## src/rtl/regfile_port_arbiter.sv

```systemverilog
// rtl/regfile_port_arbiter.sv - init sweep plus core/debug arbitration of the register file write and RS2 ports
module regfile_port_arbiter #(
    parameter int DATA_WIDTH   = 32,
    parameter int ADDR_WIDTH   = 5,
    parameter int NUM_REGS     = 32,
    parameter int STARVE_LIMIT = 4
) (
    input  logic                  clk,
    input  logic                  rst_n,
    input  logic                  core_wr_valid,
    input  logic [ADDR_WIDTH-1:0] core_wr_addr,
    input  logic [DATA_WIDTH-1:0] core_wr_data,
    output logic                  core_wr_ready,
    input  logic [ADDR_WIDTH-1:0] core_rs2_addr,
    output logic                  core_stall,
    input  logic                  dbg_req_valid,
    input  logic                  dbg_req_write,
    input  logic [ADDR_WIDTH-1:0] dbg_req_addr,
    input  logic [DATA_WIDTH-1:0] dbg_req_wdata,
    output logic                  dbg_req_ready,
    output logic                  dbg_rsp_valid,
    output logic [DATA_WIDTH-1:0] dbg_rsp_rdata,
    output logic [ADDR_WIDTH-1:0] rf_write_address,
    output logic [DATA_WIDTH-1:0] rf_data_input,
    output logic                  rf_enable,
    output logic [ADDR_WIDTH-1:0] rf_read_address_RS2,
    input  logic [DATA_WIDTH-1:0] rf_data_output_RS2,
    output logic                  init_done
);

    typedef enum logic {
        ST_INIT = 1'b0,
        ST_RUN  = 1'b1
    } state_e;

    localparam int STARVE_W = (STARVE_LIMIT < 1) ? 1 : $clog2(STARVE_LIMIT + 1);
    localparam logic [STARVE_W-1:0]   STARVE_MAX = STARVE_W'(STARVE_LIMIT);
    localparam logic [ADDR_WIDTH-1:0] LAST_REG   = ADDR_WIDTH'(NUM_REGS - 1);

    state_e                state_q, state_d;
    logic [ADDR_WIDTH-1:0] cnt_q, cnt_d;
    logic [STARVE_W-1:0]   starve_q, starve_d;
    logic                  init_done_q, init_done_d;
    logic                  rsp_valid_q, rsp_valid_d;
    logic [DATA_WIDTH-1:0] rsp_rdata_q, rsp_rdata_d;

    logic                  grant_dbg;
    logic                  grant_core;
    logic                  wr_req;
    logic [ADDR_WIDTH-1:0] wr_addr;
    logic [DATA_WIDTH-1:0] wr_data;
    logic [ADDR_WIDTH-1:0] rd_addr;
    logic                  core_ready_c;
    logic                  dbg_ready_c;
    logic                  stall_c;

    always_ff @(posedge clk or negedge rst_n) begin
        if (!rst_n) begin
            state_q     <= ST_INIT;
            cnt_q       <= '0;
            starve_q    <= '0;
            init_done_q <= 1'b0;
            rsp_valid_q <= 1'b0;
            rsp_rdata_q <= '0;
        end else begin
            state_q     <= state_d;
            cnt_q       <= cnt_d;
            starve_q    <= starve_d;
            init_done_q <= init_done_d;
            rsp_valid_q <= rsp_valid_d;
            rsp_rdata_q <= rsp_rdata_d;
        end
    end

    always_comb begin
        state_d      = state_q;
        cnt_d        = cnt_q;
        starve_d     = starve_q;
        init_done_d  = init_done_q;
        rsp_valid_d  = 1'b0;
        rsp_rdata_d  = rsp_rdata_q;
        grant_dbg    = 1'b0;
        grant_core   = 1'b0;
        wr_req       = 1'b0;
        wr_addr      = core_wr_addr;
        wr_data      = core_wr_data;
        rd_addr      = core_rs2_addr;
        core_ready_c = 1'b0;
        dbg_ready_c  = 1'b0;
        stall_c      = 1'b1;

        case (state_q)
            ST_INIT: begin
                wr_req  = 1'b1;
                wr_addr = cnt_q;
                wr_data = '0;
                cnt_d   = cnt_q + 1'b1;
                if (cnt_q == LAST_REG) begin
                    state_d     = ST_RUN;
                    init_done_d = 1'b1;
                    cnt_d       = '0;
                end
            end
            ST_RUN: begin
                // Debug only beats a concurrent core write once it has waited out the starve limit.
                grant_dbg  = dbg_req_valid && (!core_wr_valid || (starve_q == STARVE_MAX));
                grant_core = core_wr_valid && !grant_dbg;
                stall_c    = 1'b0;

                if (grant_dbg) begin
                    dbg_ready_c = 1'b1;
                    stall_c     = 1'b1;
                    wr_addr     = dbg_req_addr;
                    wr_data     = dbg_req_wdata;
                    rsp_valid_d = 1'b1;
                    if (dbg_req_write) begin
                        wr_req      = 1'b1;
                        rsp_rdata_d = '0;
                    end else begin
                        rd_addr     = dbg_req_addr;
                        rsp_rdata_d = rf_data_output_RS2;
                    end
                end else if (grant_core) begin
                    core_ready_c = 1'b1;
                    wr_req       = 1'b1;
                end

                if (!dbg_req_valid || grant_dbg) begin
                    starve_d = '0;
                end else if (starve_q != STARVE_MAX) begin
                    starve_d = starve_q + 1'b1;
                end
            end
            default: begin
                state_d = ST_INIT;
            end
        endcase
    end

    // x0 stays hardwired to zero once the sweep is over; the handshake still completes.
    assign rf_enable           = rst_n && wr_req && ((state_q == ST_INIT) || (wr_addr != '0));
    assign rf_write_address    = wr_addr;
    assign rf_data_input       = wr_data;
    assign rf_read_address_RS2 = rd_addr;
    assign core_wr_ready       = rst_n && core_ready_c;
    assign dbg_req_ready       = rst_n && dbg_ready_c;
    assign core_stall          = !rst_n || stall_c;
    assign init_done           = init_done_q;
    assign dbg_rsp_valid       = rsp_valid_q;
    assign dbg_rsp_rdata       = rsp_rdata_q;

endmodule

```

## config.mk

```make
export PLATFORM = ihp-sg13g2
export DESIGN_NAME = regfile_port_arbiter
export DESIGN_NICKNAME = d
export VERILOG_FILES = /design/src/rtl/regfile_port_arbiter.sv
export SDC_FILE = /design/constraint.sdc
export NUM_CORES = 1
export LEC_CHECK = 0
export ABC_AREA = 0
export BUFFER_PORTS_ARGS = -buffer_cell sg13g2_buf_4
export CELL_PAD_IN_SITES_DETAIL_PLACEMENT = 1
export CELL_PAD_IN_SITES_GLOBAL_PLACEMENT = 1
export CORE_MARGIN = 20
export CORE_UTILIZATION = 34
export CTS_BUF_LIST = sg13g2_buf_4
export DETAILED_ROUTE_END_ITERATION = 8
export GPL_TIMING_DRIVEN = 0
export PLACE_DENSITY_LB_ADDON = 0.25
export SLEW_MARGIN = 20
export SYNTH_ARGS = -nofsm -noshare
export SYNTH_HDL_FRONTEND = slang
export SYNTH_SLANG_ARGS = --single-unit
```

## constraint.sdc

```tcl
create_clock -name clk -period 1.2 [get_ports clk]
set_input_delay 0.12 -clock clk [delete_from_list [all_inputs] [get_ports clk]]
set_output_delay 0.12 -clock clk [all_outputs]
set_load 0.02 [all_outputs]
```

### Yosys cells after proc, flatten, opt, wreduce, memory -nomap -nowiden

Cells that the tools add are included.

| storage, ports and cells | value |
|---|---|
| flip-flop bits (word level) | 43 |
| bits in latches | 0 |
| RAM bits | 0 |
| bits in read-only memories | 0 |
| bits of input ports | 116 |
| output and inout port bits | 80 |
| logic and storage cells | 53 |
| memories | 0 |

| operators by class | value |
|---|---|
| add/subtract/negate cells | 2 |
| multiply operators | 0 |
| divide/modulo/power cells | 0 |
| order comparisons | 0 |
| equal/unequal tests | 3 |
| shifts and indexed selects | 0 |
| multiplexer cells | 22 |
| bitwise operators | 1 |
| reductions and logical operators | 19 |

Operators by type and width:

| cell | count |
|---|---|
| $mux 32 | 2 |
| $pmux 32 s2 | 1 |
| $mux 5 | 5 |
| $mux 1 | 10 |
| $pmux 5 s2 | 1 |
| $logic_and 1x1->1 | 6 |
| $mux 3 | 2 |
| $reduce_and 2->1 | 3 |
| $add 5x1->5 const B | 1 |
| $eq 5x5->1 const B | 1 |
| $reduce_bool 5->1 | 1 |
| $logic_not 1->1 | 4 |
| $logic_or 1x1->1 | 4 |
| $add 3x1->3 const B | 1 |
| $eq 3x3->1 const B | 1 |
| $ne 3x3->1 const B | 1 |
| $pmux 1 s2 | 1 |
| $reduce_bool 2->1 | 1 |
| $not 1->1 | 1 |

### Longest topological paths before layout

Gate-level depths: netlist of the first run.

| logic depth | value |
|---|---|
| word-level depth | 10 |
| gate-level depth with buffers | 7 |

### Worst setup path before layout of the first run

Ideal clock, no wire load.

| path | value |
|---|---|
| path type | reg2out |
| start point | register starve_q[1] |
| end point | output port core_wr_ready |
| arrival | 1.022 ns |
| required time | 1.080 ns |
| path slack | 0.058 ns |
| cell stages (with the launch flop) | 7 |
| path buffers | 2 |
| cells stage by stage | dfrbpq_1 > nand2b_2 > o21ai_1 > buf_4 > buf_8 > nand3b_1 > nor2_1 |

| on the way | value |
|---|---|
| cells in the longest elaborated chain, start to end | 9 |

RTL lines:

| item | line | text |
|---|---|---|
| start, declared | 42 | `logic [STARVE_W-1:0] starve_q, starve_d;` |
| start signal, assigned | 68 | `starve_q <= starve_d;` |
| $eq 3x3->1 (*) | 106 | `grant_dbg = dbg_req_valid && (!core_wr_valid \|\| (starve_q == STARVE_MAX));` |
| $logic_or 1x1->1 (*) | 106 |  |
| $logic_and 1x1->1 (*) | 106 |  |
| $logic_not 1->1 | 107 | `grant_core = core_wr_valid && !grant_dbg;` |
| $logic_and 1x1->1 | 107 |  |
| $mux 1 | 123 | `end else if (grant_core) begin` |
| $mux 1 (*) | 110 | `if (grant_dbg) begin` |
| $mux 1 (*) | 92 | `case (state_q)` |
| $logic_and 1x1->1 (*) | 145 | `assign core_wr_ready = rst_n && core_ready_c;` |
| end, declared | 13 | `output logic core_wr_ready,` |

Mark *: on every way between the ends. The rest lies on a longest branch, timed or not.

### Worst setup path in the final report of the first run

| path | value |
|---|---|
| start point | register starve_q[1] |
| end point | output port dbg_req_ready |

| on the way | value |
|---|---|
| cells in the longest elaborated chain, start to end | 6 |

RTL lines:

| item | line | text |
|---|---|---|
| $eq 3x3->1 | 106 |  |
| $logic_or 1x1->1 | 106 |  |
| $logic_and 1x1->1 | 106 |  |
| $mux 1 | 110 |  |
| $mux 1 | 92 |  |
| net dbg_ready_c | 54 | `logic dbg_ready_c;` |
| $logic_and 1x1->1 | 146 | `assign dbg_req_ready = rst_n && dbg_ready_c;` |
| end, declared | 20 | `output logic dbg_req_ready,` |

The timed path passes the listed nets, and every way through them passes these cells.

==> results of run 1 <==
-- cells in the final DEF, fill, tap and decap left out, drive strengths merged --
cell type / instances
buf: 277
mux2: 47
dfrbpq: 43
nand2: 40
nor2b: 35
nand2b: 35
a21oi: 34
inv: 11
o21ai: 7
xnor2: 4
a21o: 3
nor2: 3
nor4: 2
and2: 2
nand3: 2
xor2: 2
nor3: 2
and3: 1
and4: 1
nand3b: 1
nand4: 1
-- cell usage after synthesis (all sizes together) (2+ instances only) --
cell	count	area [µm²]
mux2	47	853
dfrbpq	43	2110
nand2	40	290
nand2b	35	323
nor2b	35	318
a21oi	34	308
buf	22	370
o21ai	7	63.5
inv	6	32.7
xnor2	4	58.1
a21o	3	38.1
nor2	3	21.8
and2	2	18.1
nand3	2	18.1
nor3	2	18.1
nor4	2	21.8
xor2	2	29.0
-- worst max-delay path: stages (launching register included) --
cell	delay, ns
dfrbpq_2	0.19
nand2b_2	0.13
buf_8	0.09
o21ai_1	0.15
buf_1	0.11
and3_1	0.13
buf_8	0.09
buf_16	0.07
buf_16	0.06
and2_1	0.10
buf_8	0.08
-- sequential cells by signal, summed over array words and instances (netlist names) --
| register | count |
|---|---|
| cnt_q | 5 |
| dbg_rsp_rdata | 32 |
| dbg_rsp_valid | 1 |
| init_done | 1 |
| starve_q | 3 |
| state_q | 1 |
-- layout make-up --
class / count / area [µm²] / share of cell area
Clock inverter: 5 / 27.2 / 0.00282
Timing Repair Buffer: 246 / 4140 / 0.429
Inverter: 6 / 32.7 / 0.00338
Multi-Input combinational cell: 222 / 2720 / 0.282
Buffer: 22 / 494 / 0.0511
Clock buffer: 9 / 131 / 0.0135
Sequential cell: 43 / 2110 / 0.219
-- metrics by stage --
stage	utilization	setup TNS (ns)	area, µm²	hold slack (ns)
4_1_cts	0.671	-11.89	9440	0.117
3_3_place_gp	0.551	-0.0569	7750	0.276
3_5_place_dp	0.565	-19.97	7940	0.285
5_1_grt	0.686	-27.21	9650	0.134
6_report	0.686	-21.72	9650	0.139
2_1_floorplan	-	0	4940	0.217
-- report_power, final --
part	switching, mW	total (mW)	internal, mW
Combinational	0.520	1.37	0.849
Sequential	0.0525	2.14	2.09
Clock	0.338	0.627	0.288
-- cell families (layout without fill, tap and decap cells) --
logic type	count (synthesis)	after routing
AOI/OAI and AO/OA	44	44
xor gates and xnor gates	6	6
buffers and inverters	28	288
DFF	43	43
muxes	47	47
and+or+nand+nor	125	125
-- routing by layer --
metal,track usage,up-vias,part of all wire
Metal5,0,-,0
Metal3,0.154,45,0.42
Metal1,-,1526,-
Metal2,0.272,1523,0.56
Metal4,0,0,0.019
-- final timing paths --
kind | cells past startpoint | endpoint | startpoint | slack (ns)
max | 10 | dbg_req_ready | starve_q[1]$_DFFE_PN0P_ | -0.35
max in group asynchronous | 5 | cnt_q[1]$_DFFE_PN0N_ | rst_n | 0.23
max reg2reg | 12 | dbg_rsp_rdata[8]$_DFFE_PN0P_ | starve_q[1]$_DFFE_PN0P_ | -0.30
min in group asynchronous | 3 | dbg_rsp_rdata[28]$_DFFE_PN0P_ | rst_n | 0.40
min reg2reg | 1 | cnt_q[1]$_DFFE_PN0N_ | cnt_q[1]$_DFFE_PN0N_ | 0.31
min | 3 | starve_q[1]$_DFFE_PN0P_ | core_wr_valid | 0.14
-- what timing repair did --
item	in CTS	in global routing
setup buffers	21	8
setup endpoints to repair	69	78
gates resized for setup	159	28
endpoints found under the hold margin	0	0
pin swaps	60	35
==> results.cfg, run 1 <==
[clock_tree]
cts_tree = built
cts-root-buf = buf_4
cts.sinks = 43
numCtsBuffers = 9
clkTransAtPathRegs_ns = 0.04
postCtsHoldBufs = 0
ctsHtreeMaxLevel = 3
clk_latency_ns = 0.23
clk_path_buf_depth = 2

[floorplanning]
start_util = 0.351
taps = 0
fp.dieH_um = 161
core_area_mm2 = 0.0141
io_pins = 196
dieArea_mm2 = 0.0258
rows = 31
dieWidth_um = 161

[timing]
tightestPinTransition_ns = 0.264
finalSetupViolCount = 78
min_period_over_period = 1.29
maxSlewViolCount = 0
rsz0062_at_grt = true
slew_headroom = 0.895
skew_ns = 0.00329
layout_min_cycle_time_ns = 1.55
setup_ws_ns = -0.353
drv_fanout = 0
hold_violations = 0
max_freq_mhz = 644

[synth]
synth_simple_gate_area_frac = 0.219
synth_compound_area_frac = 0.0830
syn_nets = 409
yosysWarnings = 1
synth_comb_area_leader = simple AND/OR/NAND/NOR gates
synth_xor_area_frac = 0.0176
ys_ff_latch = 43
synth_flop_cell = dfrbpq_1
syn_area_mm2 = 0.00494
synthMuxAreaShare = 0.173
netlist_instances = 293
synth.avg_cell_area_um2 = 16.9
synth_cell_types = 26
seq_area_frac_synth = 0.427

[pwr]
p_leak_nw = 342
total_power_mw = 4.14
ir_drop_mv = 7.22
power.density_mw_per_mm2 = 429

[routing]
wl_um = 20800
drc = 0
wl_metal4_um = 402
wl_metal2_um = 11700
post_drt_wl_per_cell_um = 37.6
dr.first_iter.drc_count = 104
vias_per_cell = 5.59
drt-pass1-iter-count = 4
route.metal3.wl_um = 8690
vias = 3094
ant_nets = 0

[placed_design]
dp_cells = 513
io_buffers = 194
place_congestion = 0.636
dp_hpwl_um = 14600
pre_cts_ws_ns = -0.544

[global_routing]
grt_pass1_wl_um = 29000
gr-total-overflow = 0
track_usage = 0.103
grt_pass1_vias = 3392
grt_max_degree = 9
antenna_found_initial = 0

[finish]
drive_gt1_frac = 0.570
syn2layout_area_growth_pct = 95.4
antennaDiodeCount = 0
n_fill_cell = 828
final_cells = 553
nets = 666

[flow_run]
max-cap-violations = 0

[status]
violations = negative setup slack
outcome = complete, but fails checks

[critical_path]
worst_ep_required_time_ns = 1.08
critPathCaptureType = output port
worstPathMaxFanout = 3
worstPathArrival_ns = 1.43
criticalPathCategory = reg2out
cp-start-kind = register

[hold_path]
hold_class = in2reg
Power figures use the tool's default switching activity.
==> run 2: changes to the inputs <==
--- a/config.mk
+++ b/config.mk
@@ -5,13 +5,14 @@
 export SDC_FILE = /design/constraint.sdc
 export NUM_CORES = 1
 export LEC_CHECK = 0
-export ABC_AREA = 0
+export ABC_AREA = 1
 export BUFFER_PORTS_ARGS = -buffer_cell sg13g2_buf_4
 export CELL_PAD_IN_SITES_DETAIL_PLACEMENT = 1
 export CELL_PAD_IN_SITES_GLOBAL_PLACEMENT = 1
 export CORE_MARGIN = 20
-export CORE_UTILIZATION = 34
+export CORE_UTILIZATION = 30
 export CTS_BUF_LIST = sg13g2_buf_4
+export CTS_CLUSTER_DIAMETER = 80
 export DETAILED_ROUTE_END_ITERATION = 8
 export GPL_TIMING_DRIVEN = 0
 export PLACE_DENSITY_LB_ADDON = 0.25
==> run 2 against run 1 <==
Compared with the run above: via count fell by 1.7%; synthesized cell count increased by 15%; wire length shrank 10%; sequential power about the same; die area about the same; worst setup slack worse by 0.0060 ns; count of clock-buffer cells in the layout is the same; combinational power decreased by 13%; final cell count up 9.4%; global-route usage is 1.1 points lower; first-iteration DRC count rose by 49%; non-clock buffer count up 3; the run still ends with negative setup slack unresolved.
==> results.cfg, run 2 <==
[floorplanning]
dieWidth_um = 161
rows = 31
start_util = 0.310
dieArea_mm2 = 0.0258
taps = 0
fp.dieH_um = 161
io_pins = 196
core_area_mm2 = 0.0141

[critical_path]
critPathCaptureType = output port
worstPathMaxFanout = 4
rrSetupSlack_ns = -0.24
worst_ep_required_time_ns = 1.08
cp-start-kind = register
criticalPathCategory = reg2out
worstPathArrival_ns = 1.44
rr_endpoint = dbg_rsp_rdata[16]$_DFFE_PN0P_
reg2regPathDepth = 14
rr_startpoint = starve_q[0]$_DFFE_PN0P_

[pwr]
p_leak_nw = 359
switchingPower_mw = 0.934
p_int_mw = 3.06
total_power_mw = 3.99
p_sw_frac = 0.234
p_seq_frac = 0.539
combPwrFrac = 0.299
clkPwrFrac = 0.162
power.density_mw_per_mm2 = 450
ir_drop_mv = 6.27

[synth]
syn_nets = 452
synth_top_cell_area_share = 0.483
netlist_instances = 336
yosysWarnings = 1
ys_ff_latch = 43
syn_area_mm2 = 0.00436
ys_top_cells_by_count = 79 x inv_1, 78 x nand2_1, 66 x o21ai_1
seq_area_frac_synth = 0.483
yosysMostFrequentCell = inv_1
synth_flop_cell = dfrbpq_1
synth.avg_cell_area_um2 = 13.0
synth_cell_types = 20
ys_top_cells_by_area = dfrbpq_1 48%, o21ai_1 14%, nand2_1 13%
synth_top_cell_by_area = dfrbpq_1

[clock_tree]
cts.sinks = 43
ctsHtreeMaxLevel = 3
clk_path_buf_depth = 2
numCtsBuffers = 9
cts-root-buf = buf_4
clkTransAtPathRegs_ns = 0.05
clk_latency_ns = 0.24
cts_tree = built

[routing]
drc = 0
wl_metal2_um = 9700
post_drt_wl_per_cell_um = 30.9
dr.first_iter.drc_count = 155
route.metal3.wl_um = 8810
ant_nets = 0
vias = 3041
vias_per_cell = 5.03
drt-pass1-iter-count = 4
wl_metal4_um = 196
wl_um = 18700

[flow_run]
max-cap-violations = 0

[finish]
final_cell_mix = 201 x buf_4, 81 x inv_1, 66 x o21ai_1, 56 x nand2_2, 41 x dfrbpq_1
syn2layout_area_growth_pct = 104
n_fill_cell = 935
nets = 718
largest_reg_flops = 32
antennaDiodeCount = 0
layout_commonest_cell = buf_4
drive_gt1_frac = 0.539

[placed_design]
dp_hpwl_um = 14200
place_congestion = 0.638
io_buffers = 195
pre_cts_ws_ns = -0.462

[global_routing]
grt_pass1_wl_um = 26000
grt_util_metal3 = 0.157
use_metal4 = 0.000879
gr-total-overflow = 0
antenna_found_initial = 0
grt_max_degree = 9
busiest_layer = Metal2
grtUsagemetal2 = 0.218
track_usage = 0.0922
grt_pass1_vias = 3323

[timing]
slew_headroom = 0.896
finalSetupViolCount = 78
max_freq_mhz = 641
min_period_over_period = 1.30
tightestPinTransition_ns = 0.260
skew_ns = 0.00593
rsz0062_at_grt = true
hold_violations = 0
maxSlewViolCount = 0
setup_ws_ns = -0.359
layout_min_cycle_time_ns = 1.56
drv_fanout = 0

[status]
violations = negative setup slack
outcome = complete, but fails checks

[hold_path]
min_path_cells = 3
holdPathEnd = dbg_rsp_rdata[29]$_DFFE_PN0P_
hold_class = in2reg
holdCritStartpoint = rf_data_output_RS2[29]
-- run 2: cells by family after synthesis --
kind of cell           synth area share
AND/OR/NAND/NOR                   0.205
XOR/XNOR                         0.0167
buffers and inverters             0.128
flip-flops                        0.483
AO/OA/AOI/OAI                     0.159
multiplexers                    0.00833
-- run 2: layout make-up --
class,instances,area (µm²),area share
plain buffers,14,332,0.0374
repair buffers,257,3900,0.439
clock inverters,5,27.2,0.00306
flip-flops and latches,43,2110,0.237
clock buffers,9,131,0.0147
multi-input cells,198,1940,0.219
inverters,79,439,0.0494
-- run 2: timing repair --
item | CTS | global route
hold buffers | 0 | 0
pin swaps | 8 | 13
resized for setup | 89 | 86
setup buffers | 30 | 17
setup endpoints to repair | 77 | 78
-- run 2: how the worst max path moves through the flow --
| stage | to | startpoint | cells after the start |
|---|---|---|---|
| after floorplan | rf_enable | starve_q[0]$_DFFE_PN0P_ | 11 |
| after global placement | rf_read_address_RS2[1] | starve_q[0]$_DFFE_PN0P_ | 10 |
| after detailed placement | rf_data_input[8] | starve_q[0]$_DFFE_PN0P_ | 12 |
| after CTS | rf_enable | starve_q[1]$_DFFE_PN0P_ | 13 |
| after global routing | rf_enable | starve_q[0]$_DFFE_PN0P_ | 13 |
| final | rf_read_address_RS2[1] | starve_q[0]$_DFFE_PN0P_ | 11 |
-- run 2: critical path, cell delays in order (launching register included) --
cell and delay, ns:
dfrbpq_2 0.20, nor2_2 0.06, nand2_2 0.05, nand2_2 0.04
nand2_2 0.08, nor2_2 0.14, inv_2 0.08, nor2_2 0.11
buf_8 0.11, buf_16 0.07, mux2_1 0.17, buf_8 0.09
-- run 2: stage by stage --
| stage | std cells | utilization | area, µm² | hold WS (ns) | setup TNS, ns |
|---|---|---|---|---|---|
| CTS | 595 | 0.586 | 8240 | 0.0353 | -11.06 |
| floorplan | 336 | - | 4370 | 0.217 | 0 |
| global route | 605 | 0.632 | 8890 | 0.0230 | -24.97 |
| global placement | 531 | 0.512 | 7200 | 0.278 | -6.69 |
| finish | 605 | 0.632 | 8890 | 0.0400 | -16.96 |
| detailed placement | 553 | 0.523 | 7360 | 0.281 | -18.53 |
-- run 2: power by group through the flow --
stage / Clock [mW] / Combinational (mW) / Sequential [mW]
finish: 0.647 / 1.19 / 2.15
global route: 0.720 / 1.27 / 2.16
CTS: 0.660 / 1.09 / 2.15
detailed placement: 0 / 0.961 / 2.18
global placement: 0 / 0.923 / 2.17
floorplan: 0 / 0.285 / 2.23
-- run 2: layer usage --
layer   up-vias  part of all wire
Metal1     1595                 -
Metal5        -                 0
Metal2     1413              0.52
Metal4        0             0.010
Metal3       33              0.47
==> run 3: changes to the inputs <==
--- a/config.mk
+++ b/config.mk
@@ -16,6 +16,7 @@
 export DETAILED_ROUTE_END_ITERATION = 8
 export GPL_TIMING_DRIVEN = 0
 export PLACE_DENSITY_LB_ADDON = 0.25
+export REMOVE_ABC_BUFFERS = 1
 export SLEW_MARGIN = 20
 export SYNTH_ARGS = -nofsm -noshare
 export SYNTH_HDL_FRONTEND = slang
==> run 3 against run 2 <==
Compared with the run above: the flow still finishes with violations (negative setup slack); via count increased by 0.59%; register-to-register slack about the same; wire length increased by 2.9%; critical path depth up 4; die area unchanged; first-iteration DRC count fell by 19%; power is 1.9% higher; count of clock-buffer cells in the layout unchanged; clock power hardly changed; critical path type unchanged; critical endpoint is now rf_read_address_RS2[0].
==> results.cfg, run 3 (synthesis results as in run 2) <==
[timing]
skew_ns = 0.00511
layout_min_cycle_time_ns = 1.63
rsz0062_at_grt = true
setup_ws_ns = -0.433
drv_fanout = 0
min_period_over_period = 1.36
hold_ws_ns = 0.0319
max_freq_mhz = 612
finalSetupViolCount = 78
hold_violations = 0
maxSlewViolCount = 0
slew_headroom = 0.902
tightestPinTransition_ns = 0.246

[finish]
nets = 718
fin_area_mm2 = 0.00927
final-seq-area_mm2 = 0.00211
layout_commonest_cell = buf_4
n_fill_cell = 901
final_cell_mix = 199 x buf_4, 81 x inv_1, 66 x o21ai_1, 57 x nand2_2, 40 x dfrbpq_1
antennaDiodeCount = 0
drive_gt1_frac = 0.559
largest_reg_flops = 32
multiInputGateArea_mm2 = 0.00196
syn2layout_area_growth_pct = 113

[clock_tree]
cts_tree = built
cts.sinks = 43
cts-root-buf = buf_4
clk_latency_ns = 0.24
numCtsBuffers = 9
ctsHtreeMaxLevel = 3
clkTransAtPathRegs_ns = 0.05
clk_path_buf_depth = 2

[global_routing]
grt_pass1_wl_um = 26500
grt_max_degree = 9
antenna_found_initial = 0
track_usage = 0.0954
grt_pass1_vias = 3305
gr-total-overflow = 0

[pwr]
p_leak_nw = 352
ir_drop_mv = 7.86
power.density_mw_per_mm2 = 439

[floorplanning]
fp.dieH_um = 161
taps = 0
core_area_mm2 = 0.0141
rows = 31
io_pins = 196
dieArea_mm2 = 0.0258
start_util = 0.310
dieWidth_um = 161

[routing]
drt-pass1-iter-count = 4
vias_per_cell = 5.06
wl_um = 19200
dr.first_iter.drc_count = 125
vias = 3059
drc = 0
ant_nets = 0
post_drt_wl_per_cell_um = 31.8

[status]
outcome = complete, but fails checks
violations = negative setup slack

[critical_path]
criticalPathCategory = reg2out
cp-start-kind = register
worst_ep_required_time_ns = 1.08
critPathCaptureType = output port
worstPathMaxFanout = 3
worstPathArrival_ns = 1.51

[placed_design]
place_congestion = 0.630
io_buffers = 195
postPlaceCellArea_mm2 = 0.00730
pre_cts_ws_ns = -1.27
dp_hpwl_um = 14300

[hold_path]
hold_class = in2reg

[flow_run]
max-cap-violations = 0
run 3: changes by cell type in the layout (fill, tap and decap cells not counted), moves of 2 or more:
cell    delta
buf_2      -8
buf_8     +11
buf_4      -2
buf_1      -6
nor2_1     -4
buf_16     +5
inv_8      +2
nor2_2     +4
run 3: per-stage QoR:
step | power, mW | util | setup TNS, ns | cells
3_5_place_dp | 3.13 | 0.519 | -63.50 | 548
2_1_floorplan | 2.51 | - | -50.92 | 320
6_report | 4.07 | 0.659 | -18.85 | 605
3_3_place_gp | 3.09 | 0.502 | -115.79 | 515
5_1_grt | 4.23 | 0.659 | -26.29 | 605
4_1_cts | 3.97 | 0.626 | -16.77 | 589
run 3: report_power, final:
part	internal, mW	total, mW	switching, mW
registers	2.10	2.16	0.0545
logic	0.716	1.26	0.545
clock network	0.289	0.649	0.361
run 3: final timing paths:
path / startpoint / to / slack (ns) / cells past startpoint
max in group asynchronous: rst_n / dbg_rsp_rdata[28]$_DFFE_PN0P_ / 0.41 / 4
worst min register to register: init_done$_DFFE_PN0P_ / init_done$_DFFE_PN0P_ / 0.29 / 1
worst max-delay path: starve_q[1]$_DFFE_PN0P_ / rf_read_address_RS2[0] / -0.43 / 15
worst max register to register: starve_q[1]$_DFFE_PN0P_ / dbg_rsp_rdata[14]$_DFFE_PN0P_ / -0.23 / 16
worst min-delay path: rf_data_output_RS2[0] / dbg_rsp_rdata[0]$_DFFE_PN0P_ / 0.03 / 3
min in group asynchronous: rst_n / dbg_rsp_rdata[13]$_DFFE_PN0P_ / 0.21 / 2
run 3: layout make-up:
type / instances / area share
multi-input combinational: 198 / 0.212
timing repair buffer: 271 / 0.494
sequential: 43 / 0.228
inverter: 79 / 0.0493
clock buffer: 9 / 0.0141
clock inverter: 5 / 0.00294
run 3: worst max-delay path, stage by stage (launching register included):
cell and delay, ns:
dfrbpq_2 0.20, nor2_2 0.06, nand2_2 0.05, nand2_2 0.05, nand2_2 0.06, nor2_2 0.11, buf_8 0.11, buf_16 0.07
inv_8 0.02, nor2_2 0.07, buf_2 0.10, buf_8 0.08, buf_16 0.07, nor2_2 0.04, a21oi_2 0.08, buf_8 0.09
run 3: what timing repair did:
action	4_1_cts	5_1_grt
endpoints found under the setup margin	79	78
setup buffers	31	23
pin swaps	7	14
hold buffers	0	0
resized for setup	173	63
run 3: routing by layer:
layer	vias up	wire, µm	GRT usage
Metal1	1593	-	-
Metal2	1420	9480	0.213
Metal3	46	9560	0.172
Metal4	0	205	0
Metal5	-	0	0
